### src/rtl/neuron_fire_unit.sv
// neuron_fire_unit
// Accumulates per-time-step synaptic increments over one gamma window and
// reports the first time step at which the accumulator reaches the latched
// threshold. The result is held on a valid/ready interface until it is taken.
//
// Ports:
//   clk          clock, rising edge
//   rst_n        asynchronous active-low reset
//   start        begin a new window (sampled only when idle)
//   threshold    firing threshold, latched on accepted start
//   in_valid     increment present this time step
//   in_data      unsigned increment from the adder tree
//   busy         high while accumulating or holding a result
//   out_valid    result available
//   out_ready    downstream accepts the result
//   spike_fired  1 = threshold crossed inside the window
//   spike_time   step of the crossing; all ones when not fired
module neuron_fire_unit #(
    parameter int unsigned data_in_width = 8,
    parameter int unsigned TIME_WIDTH    = 4,
    parameter int unsigned WINDOW        = 16
) (
    input  logic                     clk,
    input  logic                     rst_n,
    input  logic                     start,
    input  logic [data_in_width-1:0] threshold,
    input  logic                     in_valid,
    input  logic [data_in_width-1:0] in_data,
    output logic                     busy,
    output logic                     out_valid,
    input  logic                     out_ready,
    output logic                     spike_fired,
    output logic [TIME_WIDTH-1:0]    spike_time
);

    localparam int unsigned SUM_W = data_in_width + 1;
    localparam logic [TIME_WIDTH-1:0] LAST_STEP = TIME_WIDTH'(WINDOW - 1);

    typedef enum logic [1:0] {
        IDLE  = 2'd0,
        ACCUM = 2'd1,
        HOLD  = 2'd2
    } state_t;

    state_t                   state,        state_nxt;
    logic [data_in_width-1:0] acc,          acc_nxt;
    logic [data_in_width-1:0] thr,          thr_nxt;
    logic [TIME_WIDTH-1:0]    t,            t_nxt;
    logic                     busy_nxt;
    logic                     out_valid_nxt;
    logic                     spike_fired_nxt;
    logic [TIME_WIDTH-1:0]    spike_time_nxt;

    logic [data_in_width-1:0] inc;
    logic [SUM_W-1:0]         sum;
    logic [data_in_width-1:0] acc_sat;

    // Saturating accumulate: one spare bit catches the carry, which clamps to all ones.
    always_comb begin
        inc     = in_valid ? in_data : '0;
        sum     = SUM_W'(acc) + SUM_W'(inc);
        acc_sat = sum[SUM_W-1] ? '1 : sum[data_in_width-1:0];
    end

    // State register and all registered outputs.
    always_ff @(posedge clk or negedge rst_n) begin
        if (!rst_n) begin
            state       <= IDLE;
            acc         <= '0;
            thr         <= '0;
            t           <= '0;
            busy        <= 1'b0;
            out_valid   <= 1'b0;
            spike_fired <= 1'b0;
            spike_time  <= '0;
        end else begin
            state       <= state_nxt;
            acc         <= acc_nxt;
            thr         <= thr_nxt;
            t           <= t_nxt;
            busy        <= busy_nxt;
            out_valid   <= out_valid_nxt;
            spike_fired <= spike_fired_nxt;
            spike_time  <= spike_time_nxt;
        end
    end

    // Next-state and next-output logic.
    always_comb begin
        state_nxt       = state;
        acc_nxt         = acc;
        thr_nxt         = thr;
        t_nxt           = t;
        busy_nxt        = busy;
        out_valid_nxt   = out_valid;
        spike_fired_nxt = spike_fired;
        spike_time_nxt  = spike_time;

        case (state)
            IDLE: begin
                if (start) begin
                    thr_nxt   = threshold;
                    acc_nxt   = '0;
                    t_nxt     = '0;
                    busy_nxt  = 1'b1;
                    state_nxt = ACCUM;
                end
            end

            ACCUM: begin
                // A crossing on the last step wins over the window timeout.
                if (acc_sat >= thr) begin
                    spike_fired_nxt = 1'b1;
                    spike_time_nxt  = t;
                    out_valid_nxt   = 1'b1;
                    state_nxt       = HOLD;
                end else if (t == LAST_STEP) begin
                    spike_fired_nxt = 1'b0;
                    spike_time_nxt  = '1;
                    out_valid_nxt   = 1'b1;
                    state_nxt       = HOLD;
                end else begin
                    acc_nxt = acc_sat;
                    t_nxt   = t + TIME_WIDTH'(1);
                end
            end

            HOLD: begin
                if (out_ready) begin
                    out_valid_nxt = 1'b0;
                    busy_nxt      = 1'b0;
                    state_nxt     = IDLE;
                end
            end

            default: begin
                out_valid_nxt = 1'b0;
                busy_nxt      = 1'b0;
                state_nxt     = IDLE;
            end
        endcase
    end

endmodule

### config.mk
export PLATFORM = ihp-sg13g2
export DESIGN_NAME = neuron_fire_unit
export DESIGN_NICKNAME = d
export VERILOG_FILES = /design/src/rtl/neuron_fire_unit.sv
export SDC_FILE = /design/constraint.sdc
export NUM_CORES = 1
export LEC_CHECK = 0
export ABC_CLOCK_PERIOD_IN_PS = 4500
export BUFFER_PORTS_ARGS = -buffer_cell sg13g2_buf_2
export CAP_MARGIN = 0
export CORE_MARGIN = 20
export CORE_UTILIZATION = 55
export CTS_CLUSTER_DIAMETER = 120
export DETAILED_ROUTE_END_ITERATION = 8
export HOLD_SLACK_MARGIN = 0.06
export PLACE_DENSITY_LB_ADDON = 0.12
export SLEW_MARGIN = 20
export SYNTH_ARGS = -nofsm -noshare
export SYNTH_HDL_FRONTEND = slang
export SYNTH_SLANG_ARGS = --single-unit
### constraint.sdc
create_clock -name clk -period 4.5 [get_ports clk]
set_input_delay 0.45 -clock clk [delete_from_list [all_inputs] [get_ports clk]]
set_output_delay 0.45 -clock clk [all_outputs]
set_load 0.05 [all_outputs]
# Word level (Yosys, flattened, before mapping)
# Cells that the tools add are included.
dict set report classes {
  n_mul 0
  bitwise_logic 2
  magnitude_cmp 1
  n_eq_ne 8
  muxes 25
  n_div 0
  n_shift 0
  n_reduce_logical 9
  addsub 2
}
# cell n
set ops {}
lappend ops {{2-to-1 mux 8 bit} 5}
lappend ops {{2-to-1 mux 4 bit} 5}
lappend ops {{one-hot mux 8 bit (2 select lines)} 1}
lappend ops {{adder 8 x 8 -> 9 bit} 1}
lappend ops {{AND reduction 3 bit} 3}
lappend ops {{greater-or-equal comparator 8 bit} 1}
lappend ops {{2-to-1 mux 2 bit} 4}
lappend ops {{!= test 2 bit, second input constant} 4}
lappend ops {{one-hot mux 4 bit (2 select lines)} 1}
lappend ops {{2-to-1 mux 1 bit} 6}
lappend ops {{one-hot mux 1 bit (3 select lines)} 2}
lappend ops {{one-hot mux 2 bit (3 select lines)} 1}
lappend ops {{adder 4 x 1 -> 4 bit, second input constant} 1}
lappend ops {{== test 4 bit, second input constant} 1}
lappend ops {{AND reduction 2 bit} 2}
lappend ops {{AND reduction 4 bit} 1}
lappend ops {{nonzero test 2 bit} 2}
lappend ops {{!= test 3 bit, second input constant} 1}
lappend ops {{== test 2 x 1 -> 1 bit, second input constant} 1}
lappend ops {{== test 2 bit, second input constant} 1}
lappend ops {{logical NOT 2 bit} 1}
lappend ops {{inverter 1 bit} 2}
dict set report word_totals {
  mem_bits_rw 0
  rom_bits 0
  input_bits 21
  latch_bits 0
  regBits 29
  memories 0
}

# Longest topological paths before layout
# Gate-level depths: netlist (run 1).
dict set report depth {
  depth_word 6
  depth_mapped 12
}

# Worst setup path after synthesis (run 1)
# OpenSTA, ideal clock, no wires.
dict set report synth_timing {
  kind {input -> register}
  startpoint {input port in_data[1]}
  endpoint {register acc[2]}
  t_required_ps 4362
  path_buffers 1
  setup_slack_ps 2341
  arrival_ps 2021
  path_stages 10
  path_cell_list {or2_1 -> a221oi_1 -> o21ai_1 -> mux2_2 -> mux2_1 -> a221oi_1 -> nand4_1 -> and2_1 -> buf_4 -> a221oi_1}
}
dict set report synth_via {
  elab_chain_cells 6
  word_cells_on_any_way 9
  classes_between {add/sub: 1; order compare: 1; eq/ne: 1; mux: 5; reduce/logical: 1}
}
# item line
set synth_rtl {}
lappend synth_rtl {{from (decl)} 28} ;# input logic [data_in_width-1:0] in_data,
lappend synth_rtl {{2-to-1 mux 8 bit *} 60} ;# inc = in_valid ? in_data : '0;
lappend synth_rtl {{adder 8 x 8 -> 9 bit *} 61} ;# sum = SUM_W'(acc) + SUM_W'(inc);
lappend synth_rtl {{2-to-1 mux 8 bit *} 62} ;# acc_sat = sum[SUM_W-1] ? '1 : sum[data_in_width-1:0];
lappend synth_rtl {{greater-or-equal comparator 8 bit / 2-to-1 mux 8 bit (equally long branches)} {112, 117}}
lappend synth_rtl {{!= test 2 bit (no source line) / 2-to-1 mux 8 bit (equally long branches)} --}
lappend synth_rtl {{AND reduction 4 bit (no source line) / one-hot mux 8 bit (2 select lines) (equally long branches)} --}
lappend synth_rtl {{to (signal assigned)} 78} ;# acc <= acc_nxt;
lappend synth_rtl {{to (decl)} 46} ;# logic [data_in_width-1:0] acc, acc_nxt;
# Every way passes the cells marked *; elsewhere a longest branch is shown, timed or not. The select of a mux whose other input is x is not followed.
# A chain may end at the register's enable or synchronous reset.

# Worst setup path after layout (run 1)
dict set report layout_timing {
  startpoint {input port in_data[0]}
  endpoint {register acc[5]}
}
# The elaborated chain is that of the path after synthesis.

==> results of run 1 <==
==> area by class of cell <==
| class | instances | area (µm²) |
|---|---|---|
| fill | 321 | 2081 |
| clock inverter | 3 | 16.33 |
| clock buffer | 9 | 130.6 |
| timing repair buffer | 40 | 339.3 |
| inverter | 19 | 103.4 |
| multi-input combinational | 201 | 2041 |
| sequential | 29 | 1421 |
==> worst max-delay path: stages <==
cell and delay [ns]:
buf_2 0.07, and2_1 0.13, a221oi_1 0.16, o21ai_1 0.17, nand4_1 0.18, mux2_1 0.23
a221oi_1 0.12, a221oi_1 0.20, nand4_1 0.35, buf_1 0.22, and2_1 0.16, a221oi_1 0.15
==> placed cells by master, fill, tap and decap left out, drive strengths merged, types with 5 or more instances in the layout <==
| master | instances |
|---|---|
| inv | 22 |
| a22oi | 5 |
| nand3 | 13 |
| a21oi | 15 |
| nor3 | 6 |
| dfrbpq | 29 |
| nand2b | 8 |
| and2 | 11 |
| nor2 | 25 |
| nand3b | 5 |
| a221oi | 12 |
| buf | 49 |
| o21ai | 22 |
| mux2 | 15 |
| nand4 | 6 |
| nor2b | 10 |
| nand2 | 30 |
==> cells by family after synthesis <==
family          count (synthesis)  share of synthesized area
xor+xnor                        3                    0.01193
simple gates                  126                     0.3048
mux                            15                    0.07609
compound gates                 57                     0.1665
buf+inv                        27                    0.05122
flops                          29                     0.3894
==> state kept, by name, indices dropped and copies added (netlist names) <==
register and count:
out_valid 1, spike_time 4, thr 8, busy 1
spike_fired 1, acc 8, t 4, state 2
==> metal layers <==
metal | track usage | part of all wire
Metal2 | 0.1630 | 0.55
Metal5 | 0 | 0.0019
Metal3 | 0.09895 | 0.43
Metal4 | 0 | 0.021
==> per-stage QoR <==
step                cells  instance area [µm²]  hold WS [ns]    util  total power [µW]
floorplan             257                 3649        0.2790       -             924.2
global placement      289                 3905        0.2768  0.6367              1022
finish                301                 4052        0.2890  0.6607              1161
detailed placement    289                 3905        0.2813  0.6367              1029
global route          301                 4052        0.3154  0.6607              1236
CTS                   301                 4052        0.2928  0.6607              1165
==> power by group through the flow <==
stage / registers (µW) / clock network [µW] / logic [µW]
5_1_grt: 570 / 148 / 518
3_3_place_gp: 560 / 0 / 462
4_1_cts: 560 / 137 / 468
3_5_place_dp: 563 / 0 / 466
2_1_floorplan: 596 / 0 / 329
6_report: 558 / 134 / 469
==> path summary, 6_finish.rpt <==
check,end,slack [ns],from,cells after the start
min,spike_time[2]$_DFFE_PN0P_,0.29,spike_time[2]$_DFFE_PN0P_,2
max,acc[5]$_DFFE_PN0P_,1.97,in_data[0],12
min reg2reg,spike_time[2]$_DFFE_PN0P_,0.29,spike_time[2]$_DFFE_PN0P_,2
max reg2reg,acc[5]$_DFFE_PN0P_,2.03,acc[0]$_DFFE_PN0P_,11
max in group asynchronous,t[2]$_DFFE_PN0P_,3.61,rst_n,3
min in group asynchronous,thr[2]$_DFFE_PN0P_,0.45,rst_n,1
==> key figures, run 1 <==
Critical path
  – Worst Setup End Kind: flip-flop
  – Startpoint Class: primary input
  – WP data required: 4.57 ns
  – Worst-path maximum fanout: 8
  – Worst Path Arrival: 2.60 ns
  – CP Class: primary input to flip-flop

Route
  – Post-DR vias/cell: 6.153
  – WL Metal3: 2.700 mm
  – Wirelength per Cell: 20.85 µm
  – Vias: 1852
  – WL Metal2: 3.431 mm
  – First drt pass iteration count: 4
  – Initial DRC count: 112
  – Antenna Violating Nets Remaining: 0
  – Metal4 WL post-DR: 131 µm
  – DR DRC count: 0
  – Routed wire length: 6.275 mm

Placement
  – GPL Wtd Cong: 0.4830
  – HPWL Detailed: 5.005 mm
  – # port buffers: 27
  – Setup WS pre-CTS: 1.733 ns

Floorplanning
  – Rows: 20
  – Chip width: 121.5 µm
  – IO Pins: 28
  – Die Area: 14750 µm²
  – Taps Inserted: 0
  – Die height: 121.5 µm
  – Core area: 6133 µm²
  – Initial Utilization: 0.5950

Worst hold path
  – Worst min-delay path category: flip-flop to flip-flop

Power
  – Net Sw Frac: 0.3403
  – P_leak: 0.1497 µW
  – Max IR drop VDD: 0.003096 V
  – Internal: 765.7 µW
  – Sequential power share: 0.481
  – Clock network power share: 0.116
  – Combinational Power Share: 0.404
  – Net load switching power: 395.1 µW
  – PD cells: 286.6 nW/µm²

STA
  – Final Hold Viols: 0
  – Max-fanout violation count: 0
  – Fin. max-slew vios: 0
  – Max-slew headroom: 0.8660
  – Final worst path period share: 0.5623
  – Clk_skew: 0.004249 ns
  – Final worst slack: 1.970 ns
  – RSZ-0062 raised after global routing: no
  – Fin crit period: 2.530 ns
  – TNS Setup: 0 ns
  – Fmax: 0.3952 GHz
  – Worst Tran Pin Value: 0.3359 ns
  – Endpoints failing setup: 0

Status
  – Outcome: completed

Synth
  – Mapped Area: 3649 µm²
  – Synth top cells by count: 30 x nand2_1, 29 x dfrbpq_1, 25 x nor2_1
  – Synth cell types: 29
  – Count leader, synth: nand2_1
  – Syn nets: 278
  – Post-synth top area cell: dfrbpq_1
  – Share of the synthesized area in the top cell type: 0.3894
  – Mapped Avg Cell Area: 14.20 µm²
  – Sequential share of the synthesized area: 0.3894
  – Synth Warn #: 1
  – Largest cells by area after synthesis: dfrbpq_1 39%, nand2_1 6.0%, mux2_1 6.0%, o21ai_1 5.5%, nor2_1 5.0%
  – Post-Synthesis Cells: 257
  – Seq cells post-synth: 29
  – Synth Flop Type: dfrbpq_1

Global routing
  – First-pass GRT wire length: 10.56 mm
  – GRT overflow: 0
  – Largest net degree at the start of global routing: 9
  – Vias in the first global route: 1845
  – Total GRT Usage: 0.06355
  – Initial antenna violation count: 0

Job
  – Max Cap Viol: 0

Clock network
  – Sink Count: 29
  – CTS clock-pin slew for the worst setup and hold paths: 0.04 ns
  – Skew-Pair Late Insertion Delay: 0.21 ns
  – PostCTS Resize Cnt: 0
  – CTS tree: done
  – Hold_buf cts: 0
  – Post-CTS Setup Inserts: 0
  – CTS buffer count: 9
  – CTS Buffer Depth: 2
  – H-tree depth: 3
  – CTS Root Cell: buf_4

Final layout
  – Post-layout net count: 321
  – Layout area overhead: 11.04%
  – Share of post-route cells with drive strength above 1: 0.1395
  – N_diodes: 0
Power figures use the tool's default switching activity.
==> run 2, diff against run 1 <==
- ABC_CLOCK_PERIOD_IN_PS: 4500 -> 2100
- CORE_UTILIZATION: 55 -> 53
- clock period: 4.5 -> 2.1 ns (I/O delays scaled with it)
==> run 2 against run 1 <==
  * Design area up 6.8%
  * Clock power is 120% higher
  * Clock skew up 0.00075 ns
  * Largest power group unchanged
  * Via count is 6.5% higher
  * Critical endpoint is now acc[1]$_DFFE_PN0P_
  * Sequential power increased by 110%
  * Die area up 2.5%
  * First-iteration DRC count down 31%
  * Non-clock buffer count up 34
  * Register-to-register slack got worse by 2.0 ns
  * Final cell count increased by 11%
  * Highest routed layer is now Metal4
==> key figures, run 2 (synthesis gave the netlist of run 1 again) <==
Final layout
  – Share of post-route cells with drive strength above 1: 0.1582 (+0.01867)
  – Commonest non-fill, non-tap cell in the layout: buf_1
  – Top flop regs: acc x8, thr x8
  – Commonest cells after routing, fill and taps aside: 43 x buf_1, 30 x buf_2, 29 x nand2_1
  – Fillers: 372 (+16%)
  – Layout area overhead: 18.55%
  – N_diodes: 0 (unchanged)
  – Final cell count without fillers: 335 (+11%)
  – Post-layout net count: 355 (+11%)

Critical path
  – Slowest CP cell: a221oi_1
  – Startpoint Class: flip-flop
  – Critical Path Most Common Cell: a221oi_1
  – Worst Path Arrival: 2.13 ns (-0.47 ns)
  – CP cell instances: and2_2 > a221oi_1 > buf_2 > o21ai_1 > nand4_1 > mux2_2 > a221oi_1 > a221oi_1 > nand4_1 > and2_2 > a221oi_1
  – WP data required: 2.17 ns (-2.40 ns)
  – Reg2reg start: acc[0]$_DFFE_PN0P_
  – R2R cell count: 11 (unchanged)
  – CP Class: flip-flop to flip-flop
  – Slowest stage delay, CP: 0.22 ns (-0.13 ns)
  – Worst Setup End Kind: flip-flop
  – Critical path startpoint: acc[0]$_DFFE_PN0P_
  – Worst-path maximum fanout: 6 (-2)

STA
  – Endpoints failing setup: 0 (unchanged)
  – Max-fanout violation count: 0 (unchanged)
  – Clk_skew: 0.005003 ns (+0.0007539 ns)
  – Fin crit period: 2.057 ns
  – Worst Tran Pin Value: 0.2712 ns (-0.06476 ns)
  – Fin. max-slew vios: 0 (unchanged)
  – Max-slew headroom: 0.8919 (+0.02583)
  – Min Hold Slack: 0.1439 ns (-0.1451 ns)
  – Final Hold Viols: 0 (unchanged)
  – Fmax: 0.4862 GHz
  – TNS Setup: 0 ns (unchanged)
  – Final worst path period share: 0.9793
  – RSZ-0062 raised after global routing: yes

Floorplanning
  – Rows: 21 (+5.0%)
  – Core area: 6554 µm² (+6.9%)
  – IO Pins: 28 (unchanged)
  – Initial Utilization: 0.5568 (-0.03822)
  – Taps Inserted: 0 (unchanged)
  – Die height: 123.0 µm (+1.3%)
  – Chip width: 123.0 µm (+1.3%)
  – Die Area: 15120 µm² (+2.5%)

Global routing
  – Initial antenna violation count: 0 (unchanged)
  – Largest net degree at the start of global routing: 9 (unchanged)
  – Vias in the first global route: 1970 (+6.8%)
  – Total GRT Usage: 0.06396 (+0.0004109)
  – GRT overflow: 0 (unchanged)
  – First-pass GRT wire length: 11.14 mm (+5.5%)

Clock network
  – Hold_buf cts: 0 (unchanged)
  – CTS tree: done
  – CTS buffer count: 9 (unchanged)
  – CTS clock-pin slew for the worst setup and hold paths: 0.04 ns (about the same)
  – CTS Root Cell: buf_4
  – CTS Buffer Depth: 2 (unchanged)
  – Sink Count: 29 (unchanged)
  – Skew-Pair Late Insertion Delay: 0.22 ns (about the same)
  – H-tree depth: 3 (unchanged)

Route
  – Initial DRC count: 77 (-31%)
  – Antenna Violating Nets Remaining: 0 (unchanged)
  – Vias: 1972 (+6.5%)
  – First drt pass iteration count: 4 (unchanged)
  – Post-DR vias/cell: 5.887 (-4.3%)
  – Routed wire length: 6.835 mm (+8.9%)
  – DR DRC count: 0 (unchanged)
  – Wirelength per Cell: 20.40 µm (-2.1%)

Power
  – Max IR drop VDD: 0.004973 V (+61%)
  – PD cells: 604.8 nW/µm² (+110%)
  – P_leak: 0.1540 µW (+2.9%)
  – Total power: 2616 µW (+130%)

Worst hold path
  – Worst min-delay path category: primary input to flip-flop
  – Hold Crit Depth: 3 (+1)
  – Beginning of the worst hold path: threshold[2]

Job
  – Max Cap Viol: 0 (unchanged)

Placement
  – HPWL Detailed: 5.480 mm (+9.5%)
  – # port buffers: 27 (unchanged)
  – GPL Wtd Cong: 0.4981 (+3.1%)
  – Placed insts: 315 (+9.0%)

Status
  – Outcome: completed
[run 2: cell types whose count changed in the layout (fill, tap and decap cells not counted)]
cell      before  now
buf_1         13   43
and2_1        11    8
and2_2         0    3
buf_2         27   30
dfrbpq_1      29   27
dfrbpq_2       0    2
buf_4          9   10
mux2_1        12   11
mux2_2         3    4
nand2_1       30   29
nand2_2        0    1
[run 2: cell type report]
type                            count  area [µm²]  share of cell area
Sequential cell                    29        1424              0.3293
Clock buffer                        9       130.6             0.03020
Inverter                           19       103.4             0.02391
Timing Repair Buffer               74       598.8              0.1384
Multi-Input combinational cell    201        2052              0.4744
Clock inverter                      3       16.33            0.003775
[run 2: critical path: cells and delay by family, from the launching register on]
kind	cells	cell delay, ns
simple gates	4	0.70
buf+inv	1	0.12
mux	1	0.20
flops	1	0.19
compound gates	5	0.68
[run 2: through the flow]
| stage | worst slack [ns] | instance area, µm² | utilization |
|---|---|---|---|
| floorplan | 0.1806 | 3649 | - |
| global placement | 0.02013 | 4101 | 0.6257 |
| detailed placement | -0.03911 | 4101 | 0.6257 |
| CTS | 0.005705 | 4248 | 0.6481 |
| global route | -0.1393 | 4326 | 0.6600 |
| finish | 0.04337 | 4326 | 0.6600 |
[run 2: final timing paths]
| kind | endpoint | slack, ns |
|---|---|---|
| min | thr[2]$_DFFE_PN0P_ | 0.14 |
| min in group asynchronous | thr[0]$_DFFE_PN0P_ | 0.16 |
| max reg2reg | acc[1]$_DFFE_PN0P_ | 0.04 |
| min reg2reg | spike_time[2]$_DFFE_PN0P_ | 0.28 |
| max | acc[1]$_DFFE_PN0P_ | 0.04 |
| max in group asynchronous | spike_time[3]$_DFFE_PN0P_ | 1.44 |
[run 2: power breakdown]
group          internal, µW  switching, µW
clock network           160            131
registers              1080            116
logic                   491            642
[run 2: layer usage]
metal | global-route usage | vias up | wire, µm
Metal1 | - | 1090 | -
Metal2 | 0.1693 | 854 | 3807
Metal3 | 0.09599 | 28 | 2876
Metal4 | 0 | 0 | 151
Metal5 | 0 | - | 0
[run 2: timing repair]
action / in CTS / in global routing
resized for setup: 0 / 9
setup buffers: 0 / 9
endpoints found under the setup margin: 1 / 19
pin swaps: 1 / 16
